==> src/rtl/fetch_stage.sv <==
// -----------------------------------------------------------------------------
// fetch_stage
//
// Instruction fetch stage feeding the opcode decoder / control unit.
// Holds the program counter, issues reads to a synchronous instruction memory
// (one-cycle read latency) and buffers returned words in an output register
// backed by a one-entry skid buffer. Words are handed to decode in program
// order over a valid/ready handshake. Taken branches from execute redirect the
// PC and flush everything fetched down the old path.
//
// Optional feature (compile-time macro FETCH_HALT_EN):
//   When defined, accepting an instruction whose opcode (top 4 bits) is 4'hF
//   stops fetch in the HALT state and sets the sticky 'halted' flag until
//   reset. When undefined, opcode 4'hF is an ordinary word and 'halted' is 0.
//
// Ports:
//   clk            clock, all state updates on the rising edge
//   rst            synchronous, active-high reset
//   imem_en        read request this cycle
//   imem_addr      read address (the registered PC)
//   imem_rdata     read data, valid the cycle after imem_en
//   instr_valid    instr / instr_pc hold a valid instruction
//   instr_ready    decode accepts this cycle
//   instr          instruction word to decode (opcode = top 4 bits)
//   instr_pc       address of instr
//   branch_taken   single-cycle redirect request from execute
//   branch_pc      address of the taken branch
//   branch_offset  signed offset of the taken branch
//   halted         sticky halt indicator
//
// Handshake: a word transfers to decode in every cycle where instr_valid and
// instr_ready are both high. While instr_valid is high and instr_ready is low,
// instr and instr_pc are held unchanged; instr_valid never drops without a
// transfer except on a branch redirect, a halt, or reset.
//
// The FSM state is held in state_q (type state_e) for observation.
// -----------------------------------------------------------------------------
module fetch_stage #(
  parameter int PC_W    = 8,
  parameter int INSTR_W = 16,
  parameter int OFF_W   = 6
) (
  input  logic               clk,
  input  logic               rst,
  output logic               imem_en,
  output logic [PC_W-1:0]    imem_addr,
  input  logic [INSTR_W-1:0] imem_rdata,
  output logic               instr_valid,
  input  logic               instr_ready,
  output logic [INSTR_W-1:0] instr,
  output logic [PC_W-1:0]    instr_pc,
  input  logic               branch_taken,
  input  logic [PC_W-1:0]    branch_pc,
  input  logic [OFF_W-1:0]   branch_offset,
  output logic               halted
);

  typedef enum logic [1:0] {
    ST_IDLE = 2'd0,
    ST_RUN  = 2'd1,
    ST_HALT = 2'd2
  } state_e;

  state_e state_q, state_d;

  // Program counter: address of the next read to issue.
  logic [PC_W-1:0] pc_q, pc_d;

  // A read was issued last cycle; its data is on imem_rdata this cycle.
  logic            inflight_q, inflight_d;
  logic [PC_W-1:0] inflight_pc_q, inflight_pc_d;

  // Output register (what decode sees).
  logic               out_valid_q, out_valid_d;
  logic [INSTR_W-1:0] out_instr_q, out_instr_d;
  logic [PC_W-1:0]    out_pc_q, out_pc_d;

  // One-entry skid buffer, always younger than the output register.
  logic               skid_valid_q, skid_valid_d;
  logic [INSTR_W-1:0] skid_instr_q, skid_instr_d;
  logic [PC_W-1:0]    skid_pc_q, skid_pc_d;

`ifdef FETCH_HALT_EN
  logic halted_q, halted_d;
  logic halt_accept;
`endif

  // Combinational helpers.
  logic            consume;
  logic            out_free;
  logic [2:0]      need;
  logic [2:0]      limit;
  logic            can_issue;
  logic [PC_W-1:0] off_ext;
  logic [PC_W-1:0] target;

  // ---------------------------------------------------------------------------
  // Next-state / output logic
  // ---------------------------------------------------------------------------
  always_comb begin
    // Defaults: hold everything, no read, no in-flight data next cycle.
    state_d       = state_q;
    pc_d          = pc_q;
    inflight_d    = 1'b0;
    inflight_pc_d = inflight_pc_q;
    out_valid_d   = out_valid_q;
    out_instr_d   = out_instr_q;
    out_pc_d      = out_pc_q;
    skid_valid_d  = skid_valid_q;
    skid_instr_d  = skid_instr_q;
    skid_pc_d     = skid_pc_q;
    imem_en       = 1'b0;
`ifdef FETCH_HALT_EN
    halted_d      = halted_q;
    halt_accept   = 1'b0;
`endif

    // Branch target = branch_pc + 1 + sign_extend(offset), modulo 2^PC_W.
    // Casting the signed offset to PC_W bits sign-extends it.
    off_ext = PC_W'($signed(branch_offset));
    target  = branch_pc + PC_W'(1) + off_ext;

    consume = out_valid_q & instr_ready;
    // The output register can take a new word if it is empty or leaving now.
    out_free = ~out_valid_q | consume;

    // Issue only when the word would still have a slot on return:
    //   occ + inflight - consume < 2, rewritten without subtraction.
    need      = {2'b00, out_valid_q} + {2'b00, skid_valid_q} + {2'b00, inflight_q};
    limit     = 3'd2 + {2'b00, consume};
    can_issue = (need < limit);

    unique case (state_q)
      ST_IDLE: begin
        // One quiet cycle after reset; a redirect here seeds the first read.
        state_d = ST_RUN;
        if (branch_taken) begin
          pc_d = target;
        end
      end

      ST_RUN: begin
`ifdef FETCH_HALT_EN
        // A redirect in the same cycle takes priority over halting.
        halt_accept = consume && (out_instr_q[INSTR_W-1 -: 4] == 4'hF) && !branch_taken;
`endif
        if (branch_taken) begin
          // Flush both buffers; the in-flight read (if any) is dropped because
          // inflight_d stays 0, so its data next cycle is never captured.
          pc_d         = target;
          out_valid_d  = 1'b0;
          skid_valid_d = 1'b0;
        end
`ifdef FETCH_HALT_EN
        else if (halt_accept) begin
          state_d      = ST_HALT;
          out_valid_d  = 1'b0;
          skid_valid_d = 1'b0;
          halted_d     = 1'b1;
        end
`endif
        else begin
          // Route returning data while keeping program order:
          // the skid is older than the returning word, so it drains first.
          if (out_free) begin
            if (skid_valid_q) begin
              out_valid_d  = 1'b1;
              out_instr_d  = skid_instr_q;
              out_pc_d     = skid_pc_q;
              skid_valid_d = inflight_q;
              if (inflight_q) begin
                skid_instr_d = imem_rdata;
                skid_pc_d    = inflight_pc_q;
              end
            end else begin
              out_valid_d = inflight_q;
              if (inflight_q) begin
                out_instr_d = imem_rdata;
                out_pc_d    = inflight_pc_q;
              end
            end
          end else if (inflight_q) begin
            // Output register is stalled; the issue rule guarantees the skid
            // is empty whenever data can arrive here.
            skid_valid_d = 1'b1;
            skid_instr_d = imem_rdata;
            skid_pc_d    = inflight_pc_q;
          end

          if (can_issue) begin
            imem_en       = 1'b1;
            inflight_d    = 1'b1;
            inflight_pc_d = pc_q;
            pc_d          = pc_q + PC_W'(1);
          end
        end
      end

      ST_HALT: begin
        // Terminal until reset: nothing issued, nothing presented, branches
        // ignored.
        out_valid_d  = 1'b0;
        skid_valid_d = 1'b0;
      end

      default: begin
        state_d = ST_IDLE;
      end
    endcase
  end

  // ---------------------------------------------------------------------------
  // State registers
  // ---------------------------------------------------------------------------
  always_ff @(posedge clk) begin
    if (rst) begin
      state_q       <= ST_IDLE;
      pc_q          <= '0;
      inflight_q    <= 1'b0;
      inflight_pc_q <= '0;
      out_valid_q   <= 1'b0;
      out_instr_q   <= '0;
      out_pc_q      <= '0;
      skid_valid_q  <= 1'b0;
      skid_instr_q  <= '0;
      skid_pc_q     <= '0;
    end else begin
      state_q       <= state_d;
      pc_q          <= pc_d;
      inflight_q    <= inflight_d;
      inflight_pc_q <= inflight_pc_d;
      out_valid_q   <= out_valid_d;
      out_instr_q   <= out_instr_d;
      out_pc_q      <= out_pc_d;
      skid_valid_q  <= skid_valid_d;
      skid_instr_q  <= skid_instr_d;
      skid_pc_q     <= skid_pc_d;
    end
  end

`ifdef FETCH_HALT_EN
  always_ff @(posedge clk) begin
    if (rst) begin
      halted_q <= 1'b0;
    end else begin
      halted_q <= halted_d;
    end
  end

  assign halted = halted_q;
`else
  assign halted = 1'b0;
`endif

  // ---------------------------------------------------------------------------
  // Outputs
  // ---------------------------------------------------------------------------
  assign imem_addr   = pc_q;
  assign instr_valid = out_valid_q;
  assign instr       = out_instr_q;
  assign instr_pc    = out_pc_q;

endmodule

==> config.mk <==
export PLATFORM = ihp-sg13g2
export DESIGN_NAME = fetch_stage
export DESIGN_NICKNAME = d
export VERILOG_FILES = /design/src/rtl/fetch_stage.sv
export SDC_FILE = /design/constraint.sdc
export NUM_CORES = 1
export LEC_CHECK = 0
export ABC_AREA = 1
export BUFFER_PORTS_ARGS = -buffer_cell sg13g2_buf_2
export CAP_MARGIN = 25
export CORE_MARGIN = 25
export CORE_UTILIZATION = 35
export CTS_CLUSTER_DIAMETER = 120
export DETAILED_ROUTE_END_ITERATION = 6
export PLACE_DENSITY = 0.54
export SKIP_LAST_GASP = 1
export SLEW_MARGIN = 0
export SYNTH_ARGS = -nofsm -noshare
export SYNTH_HDL_FRONTEND = slang
export SYNTH_SLANG_ARGS = --single-unit
==> constraint.sdc <==
create_clock -name clk -period 1.2 [get_ports clk]
set_input_delay 0.24 -clock clk [delete_from_list [all_inputs] [get_ports clk]]
set_output_delay 0.24 -clock clk [all_outputs]
set_load 0.005 [all_outputs]
# Word level (Yosys, flattened, before mapping)
# Index checks and enable logic that the tools add are counted.
[op_classes]
eq_ne = 7
add_sub_neg = 6
reduce_logical = 11
n_lt_le_gt_ge = 1
n_bitwise = 4
n_mux = 27
[ops]
columns = ["operator", "count"]
rows = [
  ["$mux W16", 5],
  ["$mux W8", 8],
  ["$add A8 B1 Y8 const B", 2],
  ["$pmux W8 S2", 1],
  ["$mux W1", 10],
  ["$reduce_and A3 Y1", 3],
  ["$add A8 B8 Y8", 1],
  ["$ne A3 B3 Y1 const B", 2],
  ["$reduce_bool A2 Y1", 3],
  ["$ne A2 B2 Y1 const B", 2],
  ["$ne A4 B4 Y1 const B", 1],
  ["$pmux W1 S2", 2],
  ["$pmux W2 S2", 1],
  ["$reduce_and A2 Y1", 2],
  ["$reduce_and A4 Y1", 1],
  ["$add A2 B1 Y3", 1],
  ["$add A2 B1 Y3 const A", 1],
  ["$lt A3 B3 Y1", 1],
  ["$add A1 B1 Y2", 1],
  ["$eq A2 B1 Y1 const B", 1],
  ["$eq A2 B2 Y1 const B", 1],
  ["$logic_not A2 Y1", 1],
  ["$not A1 Y1", 2],
  ["$reduce_or A2 Y1", 1],
  ["other kinds (2)", 2],
]
[word_totals]
reg_bits = 69
wordCells = 66
in_bits = 34
output_inout_bits = 35

# Depth between registers and ports, before layout
# Gate-level depths: netlist of the first run.
[logic_depth]
depth_word = 6
depth_mapped = 13
mapped_depth_nobuf = 13

# Worst setup path after synthesis of the first run
# Ideal clock, no wire load.
[synth_timing]
path_type = "input to register"
startpoint = "input branch_pc[0]"
endpoint = "register pc_q[6] (netlist: imem_addr[6])"
t_required_ns = 1.076
t_arrival_ns = 0.987
slack_ns = 0.090
path_buffers = 0
setup_time_ns = 0.124
path_stages = 13
cell_sequence = "nor2_2 > o21ai_1 > nand2_2 > nand2_2 > nand2_2 > nand2_2 > nand2_2 > nand2_2 > nand2_2 > nand2_2 > xor2_1 > nand2_1 > a21oi_1"
[synth_between]
elab_chain_len = 4
elab_cells_between_ends = 5
classes_between = "2 x add/sub; 3 x mux"
[synth_rtl]
columns = ["item", "line", "rtl"]
rows = [
  ["start, declared", "53", "input logic [PC_W-1:0] branch_pc,"],
  ["$add A8 B1 Y8 *", "121", "target = branch_pc + PC_W'(1) + off_ext;"],
  ["$add A8 B8 Y8 *", "121", ""],
  ["$mux W8 (on tied branches)", "147, 137", ""],
  ["$pmux W8 S2 *", "133", "unique case (state_q)"],
  ["end signal, assigned", "229", "pc_q <= pc_d;"],
  ["end, declared", "67", "logic [PC_W-1:0] pc_q, pc_d;"],
]
# Every way passes the cells marked *; elsewhere a longest branch is shown, timed or not. The select of a mux whose other input is x is not followed.
# A chain may end at the register's enable or synchronous reset.

# Worst setup path in the final report of the first run
[layout_timing]
startpoint = "register out_valid_q (netlist: instr_valid)"
endpoint = "output imem_en"
[layout_between]
elab_chain_len = 6
elab_cells_between_ends = 8
classes_between = "3 x add/sub; 1 x order compare; 3 x mux; 1 x bitwise"
[layout_rtl]
columns = ["item", "line", "rtl"]
rows = [
  ["start, declared", "74", "logic out_valid_q, out_valid_d;"],
  ["start signal, assigned", "232", "out_valid_q <= out_valid_d;"],
  ["$add A1 B1 Y2 or $and A1 B1 Y1 (tied branches)", "129, 123", ""],
  ["$add A2 B1 Y3 (on tied branches)", "129, 130", ""],
  ["$lt A3 B3 Y1 *", "131", "can_issue = (need < limit);"],
  ["$mux W1 *", "190", "if (can_issue) begin"],
  ["$mux W1 *", "147", "if (branch_taken) begin"],
  ["$mux W1 *", "n/a", ""],
  ["end, declared", "45", "output logic imem_en,"],
]
# Every way passes the cells marked *; elsewhere a longest branch is shown, timed or not.

==> results of run 1 <==
cells in the mapped netlist, drive strengths merged, types with 2 or more instances:
cell,number
a21o,2
dfrbpq,68
nor3,5
nand2,49
xor2,6
xnor2,2
nor2b,2
nor2,17
o21ai,92
a21oi,70
nand3,3
inv,69
a221oi,5
buf,26
registers in the layout (all words and copies together) (netlist names):
signal         flops
instr             16
skid_instr_q      16
imem_addr          8
inflight_pc_q      8
instr_pc           8
skid_pc_q          8
inflight_q         1
instr_valid        1
skid_valid_q       1
state_q            1
worst min-delay path: cells and delay by family:
family	cells	cell delay [ns]
buf+inv	1	0.06
compound gates	2	0.12
cell type report:
cell class | count | area [um^2]
Sequential cell | 68 | 3330
Clock inverter | 12 | 65.3
Inverter | 69 | 383
Fill cell | 1114 | 9300
Clock buffer | 17 | 392
Multi-Input combinational cell | 256 | 2350
Tie cell | 69 | 501
Timing Repair Buffer | 143 | 1330
repair_timing:
action                     CTS  global route
pin swaps                    2             3
setup endpoints to repair    1            37
resized for setup            4             9
setup buffers                8             4
stage by stage:
step	setup slack (ns)	cells	setup TNS, ns	cell area (um^2)	hold WS (ns)
after detailed placement	-0.0520	597	-0.188	7760	0.278
final	-0.105	634	-0.108	8350	0.123
after global routing	-0.182	634	-1.09	8350	0.101
after CTS	-0.135	634	-0.688	8300	0.107
after floorplan	0.0897	488	0	6790	0.266
after global placement	-0.0323	597	-0.0688	7760	0.275
per-layer routing:
metal,vias up,GRT usage [%],wire length [um]
Metal5,-,0,0
Metal4,0,0,121
Metal3,23,8.72,5730
Metal2,1297,11.2,6010
Metal1,1793,-,-
where the power goes:
group | internal, mW | switching (mW) | total (mW)
Combinational | 0.168 | 0.218 | 0.386
Clock | 1.03 | 0.666 | 1.70
Sequential | 3.15 | 0.0297 | 3.18
cells by family after synthesis:
group                     after synthesis
AOI/OAI and AO/OA                     170
xor gates and xnor gates                8
buffers and inverters                  95
DFF                                    68
other                                   2
and+or+nand+nor                        78
final timing paths:
check                startpoint               end  depth (start not counted)
setup / recovery    instr_valid           imem_en                          7
hold / removal    imem_rdata[7]   skid_instr_q[7]                          3
setup reg to reg    instr_valid  inflight_pc_q[0]                         10
hold reg to reg        instr[7]          instr[7]                          2
==> flow_summary_export.csv, run 1 <==
group,metric,value,unit
clock_network,cts-root-buf,"buf_4",
finish,final_cell_mix,"o21ai_1 (92), inv_1 (79), buf_2 (76), a21oi_1 (70), tiehi (68)",
sta,fmax,766,MHz
synth,synth_mux_area_share,0,%
drt,dr.pass1.iters,4,
sta,drv_fanout,1,
worst_setup_path,path_cells,"nor2b_2, a21o_1, o21ai_1, nand2_2, nor2_2, buf_8, buf_8",
drt,wire_per_inst,18.7,um
synth,ys_seq_area_share,52.8,%
worst_setup_path,arrival,1.06,ns
global_routing,antenna_found_initial,0,
clock_network,cts_max_level,4,
global_routing,grt_pass1_vias,3260,
finish,fin_util,47.3,%
floorplanning,rows,35,
synth,synth_area_leader_cell,"dfrbpq_1",
synth,synth_area_per_cell,15.0,um^2
worst_setup_path,setup.worst_path.start_class,"register",
floorplanning,die-area,33900,um^2
drt,vias,3113,
synth,synth_warnings,1,
worst_setup_path,crit_family,"simple AND/OR/NAND/NOR gates",
synth,synthDistinctLibCells,26,
hold_path,hp-class,"in2reg",
worst_setup_path,crit_top_cell,"buf_8",
global_routing,overflow,0,
sta,rsz0062_at_grt,"yes",
worst_setup_path,cp-end-kind,"output pin",
global_routing,groute.usage.overall,4.91,%
worst_setup_path,worst-path-buf-inv,2,
clock_network,clkSinkCount,68,
sta,fin_crit_sh,109,%
run,max-cap-violations,0,
synth,synthXorXnorAreaFrac,1.84,%
clock_network,insertion_delay,0.33,ns
sta,finalSetupViolations,3,
drt,drtIter0Drc,131,
worst_setup_path,ff2ff_setup_slack,0,ns
global_routing,grt_max_degree,17,
finish,final_common_cell,"o21ai_1",
synth,syn-cell-area,6310,um^2
sta,layout_min_cycle_time,1.30,ns
power_and_ir_drop,ir_worst_vdd,21.3,mV
drt,vias_per_cell,4.91,
sta,slew_violations,0,
drt,drt_wl_total,11900,um
placement,place_congestion,0.506,
clock_network,numCtsBuffers,17,
synth,synth_compound_area_share,25.0,%
synth,synth_comb_area_leader,"compound AO/OA/AOI/OAI gates",
worst_setup_path,path_max_fanout,2,
clock_network,clkSlewWorstSetupHoldPaths,0.03,ns
synth,synth_top_cell_area_share,52.8,%
finish,layout-drive-gt1-share,19.9,%
global_routing,grt_pass1_wl,19000,um
clock_network,cts-hold-fix-buffers,0,
finish,fin_nets,658,
power_and_ir_drop,power.density,630,nW/um^2
synth,synth-simple-area-share,10.2,%
sta,finalClockSkew,0.00316,ns
drt,drc_errors,0,
finish,area_delta_synth_final,32.5,%
floorplanning,nWellTaps,0,
power_and_ir_drop,cellLeakagePower,615,nW
drt,ant_nets,0,
worst_setup_path,critical_path_class,"reg2out",
clock_network,clockBufferDepth,2,
finish,n_antenna_cell,0,
floorplanning,core_area,17700,um^2
worst_setup_path,critical-path-max-stage-delay,0.18,ns
sta,tightest_slew,0.198,ns
floorplanning,die_w,184,um
worst_setup_path,cp_slowest_cell,"dfrbpq_2",
synth,ys.flop_type,"dfrbpq_1",
status,violations,"fanout limit, setup timing",
worst_setup_path,required,0.96,ns
synth,ys_seq_elements,68,
status,status,"finished, violations left",
placement,place.port_buffers,67,
power_and_ir_drop,total_power,5.26,mW
clock_network,cts_tree,"built",
synth,synth.area.top_cells,"dfrbpq_1 (53%), o21ai_1 (13%), a21oi_1 (10%)",
synth,netlist_instances,421,
sta,finalHoldViolCount,0,
floorplanning,ioPinCount,69,
sta,setup_ws,-0.105,ns
placement,hpwlAfterDp,9350,um
floorplanning,die_y,184,um
sta,maxSlewHeadroom,92.1,%
floorplanning,start_util,35.7,%
Power figures use the tool's default switching activity.
==> run 2, diff against run 1 <==
SKIP_LAST_GASP = not set   (was 1)
==> run 2 against run 1 <==
  * The run still ends with fanout limit, setup timing unresolved
  * First-iteration DRC count is 6.9% higher
  * Critical path depth stayed put
  * Maximum frequency is 0.12% higher
  * Global-route usage about the same
  * Combinational power hardly changed
  * Sequential power is essentially flat
  * Routed wire length is the same
==> flow_summary_export.csv, run 2 (synthesis gave the netlist of run 1 again) <==
group,metric,value,unit
status,status,"finished, violations left",
status,violations,"fanout limit, setup timing",
worst_setup_path,cp-end-kind,"output pin",
sta,finalHoldViolCount,0,
global_routing,grt_pass1_wl,19000,um
clock_network,cts_tree,"built",
drt,dr_wl_metal4,110,um
drt,ant_nets,0,
finish,fin_util,47.2,%
sta,rsz0062_at_grt,"yes",
power_and_ir_drop,switching_share,17.4,%
clock_network,insertion_delay,0.33,ns
run,max-cap-violations,0,
worst_setup_path,worst-path-buf-inv,2,
sta,setup_ws,-0.103,ns
power_and_ir_drop,p_comb_share,7.3,%
finish,layout-drive-gt1-share,20.1,%
worst_setup_path,crit_family,"simple AND/OR/NAND/NOR gates",
floorplanning,start_util,35.7,%
power_and_ir_drop,ir_worst_vdd,21.3,mV
global_routing,antenna_found_initial,0,
worst_setup_path,setup.worst_path.start_class,"register",
worst_setup_path,critical_path_class,"reg2out",
hold_path,whs_path_depth,3,
clock_network,cts_max_level,4,
global_routing,grt_pass1_vias,3261,
finish,area_delta_synth_final,32.2,%
drt,drtIter0Drc,140,
sta,setup_tns,-0.104,ns
clock_network,cts-hold-fix-buffers,0,
sta,maxSlewHeadroom,92.1,%
floorplanning,die_w,184,um
floorplanning,die-area,33900,um^2
sta,fmax,767,MHz
worst_setup_path,path_cells,"nor2b_2, a21o_1, o21ai_1, nand2_2, nor2_2, buf_8, buf_8",
power_and_ir_drop,cellLeakagePower,615,nW
drt,dr_wl_metal3,5720,um
drt,vias,3110,
clock_network,numCtsBuffers,17,
global_routing,overflow,0,
power_and_ir_drop,power.density,631,nW/um^2
worst_setup_path,crit_top_cell,"buf_8",
finish,fillCellCount,1117,
placement,hpwlAfterDp,9350,um
drt,drt_wl_total,11900,um
drt,wire_per_inst,18.7,um
sta,layout_min_cycle_time,1.30,ns
drt,drc_errors,0,
worst_setup_path,critical_path_depth,7,
sta,fin_crit_sh,109,%
power_and_ir_drop,p_int,4.34,mW
drt,wl_metal2,6020,um
drt,vias_per_cell,4.91,
floorplanning,ioPinCount,69,
placement,place.port_buffers,67,
floorplanning,core_area,17700,um^2
sta,finalSetupViolations,2,
sta,tightest_slew,0.198,ns
finish,n_antenna_cell,0,
clock_network,clkSlewWorstSetupHoldPaths,0.03,ns
floorplanning,rows,35,
global_routing,groute.usage.overall,4.92,%
power_and_ir_drop,seqPwrFrac,60.4,%
clock_network,clkSinkCount,68,
worst_setup_path,required,0.96,ns
finish,final_cell_mix,"o21ai_1 (92), inv_1 (79), buf_2 (77), a21oi_1 (69), tiehi (68)",
placement,place_congestion,0.506,
sta,finalClockSkew,0.00356,ns
drt,dr.pass1.iters,4,
clock_network,cts-root-buf,"buf_4",
floorplanning,nWellTaps,0,
worst_setup_path,reg2regPathDepth,10,
worst_setup_path,path_max_fanout,2,
finish,final_common_cell,"o21ai_1",
sta,drv_fanout,1,
global_routing,grt_max_degree,17,
clock_network,clockBufferDepth,2,
finish,fin_nets,657,
worst_setup_path,arrival,1.06,ns
power_and_ir_drop,clock_power_share,32.3,%
sta,slew_violations,0,
floorplanning,die_y,184,um
power_and_ir_drop,net-switching-power,0.914,mW
hold_path,hp-class,"in2reg",
worst_setup_path,critical-path-max-stage-delay,0.18,ns
worst_setup_path,cp_slowest_cell,"dfrbpq_2",
worst_setup_path,ff2ff_setup_slack,0,ns
## run 2: cell count changes in the layout (fill, tap and decap cells not counted)
cell and delta:
buf_1 -1, buf_8 -1, buf_2 +1, a21oi_1 -1, a21oi_2 +1
## run 2: area by class of cell
class	instances	area, um^2	share of cell area (%)
timing repair buffer	142	1310	15.7
tie	69	501	6.01
inverter	69	383	4.59
clock buffer	17	392	4.70
multi-input combinational	256	2350	28.2
sequential	68	3330	40.0
clock inverter	12	65.3	0.783
## run 2: worst paths after layout
| check | end | startpoint |
|---|---|---|
| hold reg to reg | instr[7] | instr[7] |
| setup reg to reg | inflight_pc_q[0] | instr_valid |
| hold / removal | skid_instr_q[7] | imem_rdata[7] |
| setup / recovery | imem_en | instr_valid |
## run 2: repair_timing
| item | CTS | global route |
|---|---|---|
| pin swaps | 3 | 3 |
| hold endpoints to repair | 0 | 0 |
| gates resized for setup | 7 | 6 |
| setup buffers | 8 | 2 |
| setup endpoints to repair | 1 | 37 |
## run 2: layer usage
metal / share of wire (%) / track usage (%) / vias up
Metal1: - / - / 1787
Metal2: 51 / 11.2 / 1299
Metal3: 48 / 8.73 / 24
Metal4: 0.93 / 0 / 0
Metal5: 0 / 0 / -
## run 2: worst register-to-register path: cells and delay by family, from the launching register on
| family | cells | stage delay [ns] |
|---|---|---|
| AO/OA/AOI/OAI | 4 | 0.30 |
| buffers and inverters | 3 | 0.36 |
| flip-flops | 1 | 0.18 |
| AND/OR/NAND/NOR | 3 | 0.23 |
## run 2: power by group through the flow
| stage | Combinational (mW) | Clock, mW | Sequential [mW] |
|---|---|---|---|
| final | 0.384 | 1.70 | 3.18 |
| after global routing | 0.440 | 1.86 | 3.18 |
| after CTS | 0.386 | 1.75 | 3.18 |
| after detailed placement | 0.374 | 0 | 3.21 |
| after global placement | 0.370 | 0 | 3.21 |
| after floorplan | 0.214 | 0 | 3.20 |
## run 2: stage by stage
stage	cell area [um^2]	power (mW)	worst slack [ns]	instances	hold WS [ns]
3_3_place_gp	7760	3.58	-0.0323	597	0.275
6_report	8340	5.26	-0.103	633	0.122
2_1_floorplan	6790	3.42	0.0897	488	0.266
5_1_grt	8340	5.48	-0.182	633	0.101
4_1_cts	8310	5.31	-0.135	634	0.107
3_5_place_dp	7760	3.58	-0.0520	597	0.278
==> run 3, diff against run 2 <==
ABC_AREA = not set   (was 1)
==> run 3 against run 2 <==
  * The flow still finishes with violations (fanout limit, setup timing)
  * Sequential share of layout area decreased by 1.6 points
  * Non-clock buffer count increased by 4
  * Critical path depth decreased by 2
  * Core utilization increased by 1.1 points
  * Combinational power decreased by 4%
  * Critical path type unchanged
  * Highest routed layer unchanged
==> flow_summary_export.csv, run 3 <==
group,metric,value,unit
worst_setup_path,r2r-start,"instr_valid",
global_routing,overflow,0,
global_routing,antenna_found_initial,0,
worst_setup_path,ff2ff_setup_slack,-0.03,ns
run,max-cap-violations,0,
worst_setup_path,arrival,1.05,ns
synth,synth_top_cell_area_share,51.0,%
synth,synth.area.top_cells,"dfrbpq_1 (51%), nand2_1 (11%), a21oi_1 (9.7%)",
worst_setup_path,cp_slowest_cell,"dfrbpq_2",
sta,fin_crit_sh,108,%
worst_setup_path,critical_path_depth,5,
clock_network,cts_max_level,4,
sta,fmax,773,MHz
sta,hold_slack,0.0802,ns
drt,ant_nets,0,
drt,dr.pass1.iters,4,
drt,vias,3386,
power_and_ir_drop,p_int,4.33,mW
worst_setup_path,crit_family,"compound AO/OA/AOI/OAI gates",
worst_setup_path,setup.worst_path.start_class,"register",
synth,synth_mux_area_share,0.278,%
clock_network,clkSinkCount,68,
synth,synth_area_per_cell,14.8,um^2
sta,maxSlewHeadroom,92.2,%
clock_network,cts-hold-fix-buffers,0,
global_routing,groute.usage.overall,5.67,%
drt,wire_per_inst,21.3,um
worst_setup_path,required,0.96,ns
status,status,"finished, violations left",
sta,slew_violations,0,
synth,netlist_instances,440,
sta,finalHoldViolCount,0,
sta,setup_ws,-0.0929,ns
synth,ys.flop_type,"dfrbpq_1",
synth,yosysMostFrequentCell,"nand2_1",
finish,final_common_cell,"nand2_1",
clock_network,clockBufferDepth,2,
sta,rsz0062_at_grt,"yes",
power_and_ir_drop,power.density,600,nW/um^2
power_and_ir_drop,cellLeakagePower,612,nW
synth,synth_area_leader_cell,"dfrbpq_1",
floorplanning,ioPinCount,69,
floorplanning,die-area,34800,um^2
synth,syn-cell-area,6530,um^2
finish,final_cell_mix,"nand2_1 (93), buf_2 (78), tiehi (68), a21oi_1 (67), dfrbpq_1 (67)",
power_and_ir_drop,clock_power_share,32.5,%
floorplanning,start_util,36.3,%
worst_setup_path,worst-path-buf-inv,2,
clock_network,cts-root-buf,"buf_4",
floorplanning,die_y,187,um
finish,n_antenna_cell,0,
hold_path,hp-class,"in2reg",
floorplanning,nWellTaps,0,
worst_setup_path,endpoint,"imem_en",
sta,finalSetupViolations,6,
global_routing,grt_max_degree,17,
hold_path,min_from,"rst",
power_and_ir_drop,net-switching-power,0.887,mW
power_and_ir_drop,p_comb_share,7.0,%
synth,ys_seq_elements,68,
power_and_ir_drop,switching_share,17.0,%
worst_setup_path,reg2regPathDepth,11,
clock_network,numCtsBuffers,17,
sta,drv_fanout,1,
power_and_ir_drop,total_power,5.21,mW
finish,area_delta_synth_final,33.0,%
drt,drt_wl_total,14000,um
worst_setup_path,cp-end-kind,"output pin",
drt,vias_per_cell,5.16,
worst_setup_path,cp-startpoint,"instr_valid",
power_and_ir_drop,ir_worst_vdd,7.04,mV
worst_setup_path,path_max_fanout,4,
clock_network,clkSlewWorstSetupHoldPaths,0.03,ns
status,violations,"fanout limit, setup timing",
placement,place_congestion,0.511,
global_routing,grt_pass1_vias,3554,
drt,drtIter0Drc,172,
worst_setup_path,path_cells,"nor2b_2, a21oi_2, o21ai_1, inv_2, buf_2",
synth,synth_warnings,1,
finish,fin_nets,680,
sta,finalClockSkew,0.00373,ns
worst_setup_path,reg2reg_to,"instr_pc[2]",
synth,synthXorXnorAreaFrac,1.78,%
sta,tightest_slew,0.196,ns
global_routing,grt_pass1_wl,22500,um
drt,drc_errors,0,
sta,layout_min_cycle_time,1.29,ns
worst_setup_path,critical-path-max-stage-delay,0.19,ns
power_and_ir_drop,seqPwrFrac,60.5,%
finish,layout-drive-gt1-share,19.2,%
worst_setup_path,critical_path_class,"reg2out",
placement,place.port_buffers,67,
clock_network,insertion_delay,0.33,ns
floorplanning,die_w,187,um
floorplanning,core_area,18000,um^2
synth,ys_seq_area_share,51.0,%
synth,synth_comb_area_leader,"simple AND/OR/NAND/NOR gates",
floorplanning,rows,35,
synth,synth_compound_area_share,17.1,%
synth,synth_common_cells,"nand2_1 (95), a21oi_1 (70), dfrbpq_1 (68)",
placement,hpwlAfterDp,11000,um
synth,synthDistinctLibCells,32,
synth,synth-simple-area-share,25.7,%
clock_network,cts_tree,"built",
## run 3: layout make-up
type / instances / area [um^2]
clock buffers: 17 / 392
clock inverters: 12 / 65.3
fillers: 1132 / 9290
inverters: 11 / 61.7
multi-input cells: 333 / 2960
flip-flops and latches: 68 / 3330
tie cells: 69 / 501
repair buffers: 146 / 1370
## run 3: power by group through the flow
| stage | clock [mW] | combinational (mW) | sequential [mW] |
|---|---|---|---|
| global placement | 0 | 0.345 | 3.18 |
| detailed placement | 0 | 0.350 | 3.18 |
| floorplan | 0 | 0.183 | 3.19 |
| finish | 1.69 | 0.367 | 3.15 |
| global route | 1.84 | 0.420 | 3.15 |
| CTS | 1.74 | 0.365 | 3.15 |
## run 3: worst min-delay path by stage
stage,to,slack [ns],cells after the start
finish,imem_addr[7],0.08,2
global route,skid_instr_q[8],0.06,3
CTS,skid_instr_q[8],0.07,3
detailed placement,skid_instr_q[11],0.29,2
global placement,skid_instr_q[11],0.28,2
floorplan,skid_instr_q[0],0.28,2
## run 3: worst reg2reg max path: cells and delay by family (launching register included)
kind	cells	stage delay, ns
buffers and inverters	6	0.53
and+or+nand+nor	4	0.34
DFF	1	0.19
AOI/OAI and AO/OA	1	0.05
## run 3: cells by family after synthesis
| group | Yosys count |
|---|---|
| xor+xnor | 8 |
| mux | 1 |
| simple gates | 204 |
| flops | 68 |
| buf+inv | 37 |
| other cells | 2 |
| compound gates | 120 |
## run 3: what timing repair did
action                     in CTS  in global routing
setup buffers                   8                  5
pin swaps                       3                  2
cloned                          0                  0
resized for setup              11                 12
setup endpoints to repair       1                 55
## run 3: per-stage QoR
step / setup TNS, ns / cell area (um^2) / util, % / cells / setup WS (ns)
final: -0.203 / 8680 / 48.3 / 656 / -0.0929
after global routing: -1.18 / 8680 / 48.3 / 656 / -0.187
after CTS: -0.148 / 8580 / 47.7 / 653 / -0.123
after detailed placement: -0.0951 / 8000 / 44.5 / 616 / -0.0277
after global placement: 0 / 8000 / 44.5 / 616 / 0.0163
after floorplan: 0 / 7010 / - / 507 / 0.0704
## run 3: layer usage
layer | wire [um] | GRT usage, % | vias up
Metal5 | 0 | 0 | -
Metal4 | 171 | 0 | 0
Metal3 | 6080 | 9.02 | 36
Metal2 | 7710 | 14.2 | 1469
Metal1 | - | - | 1881
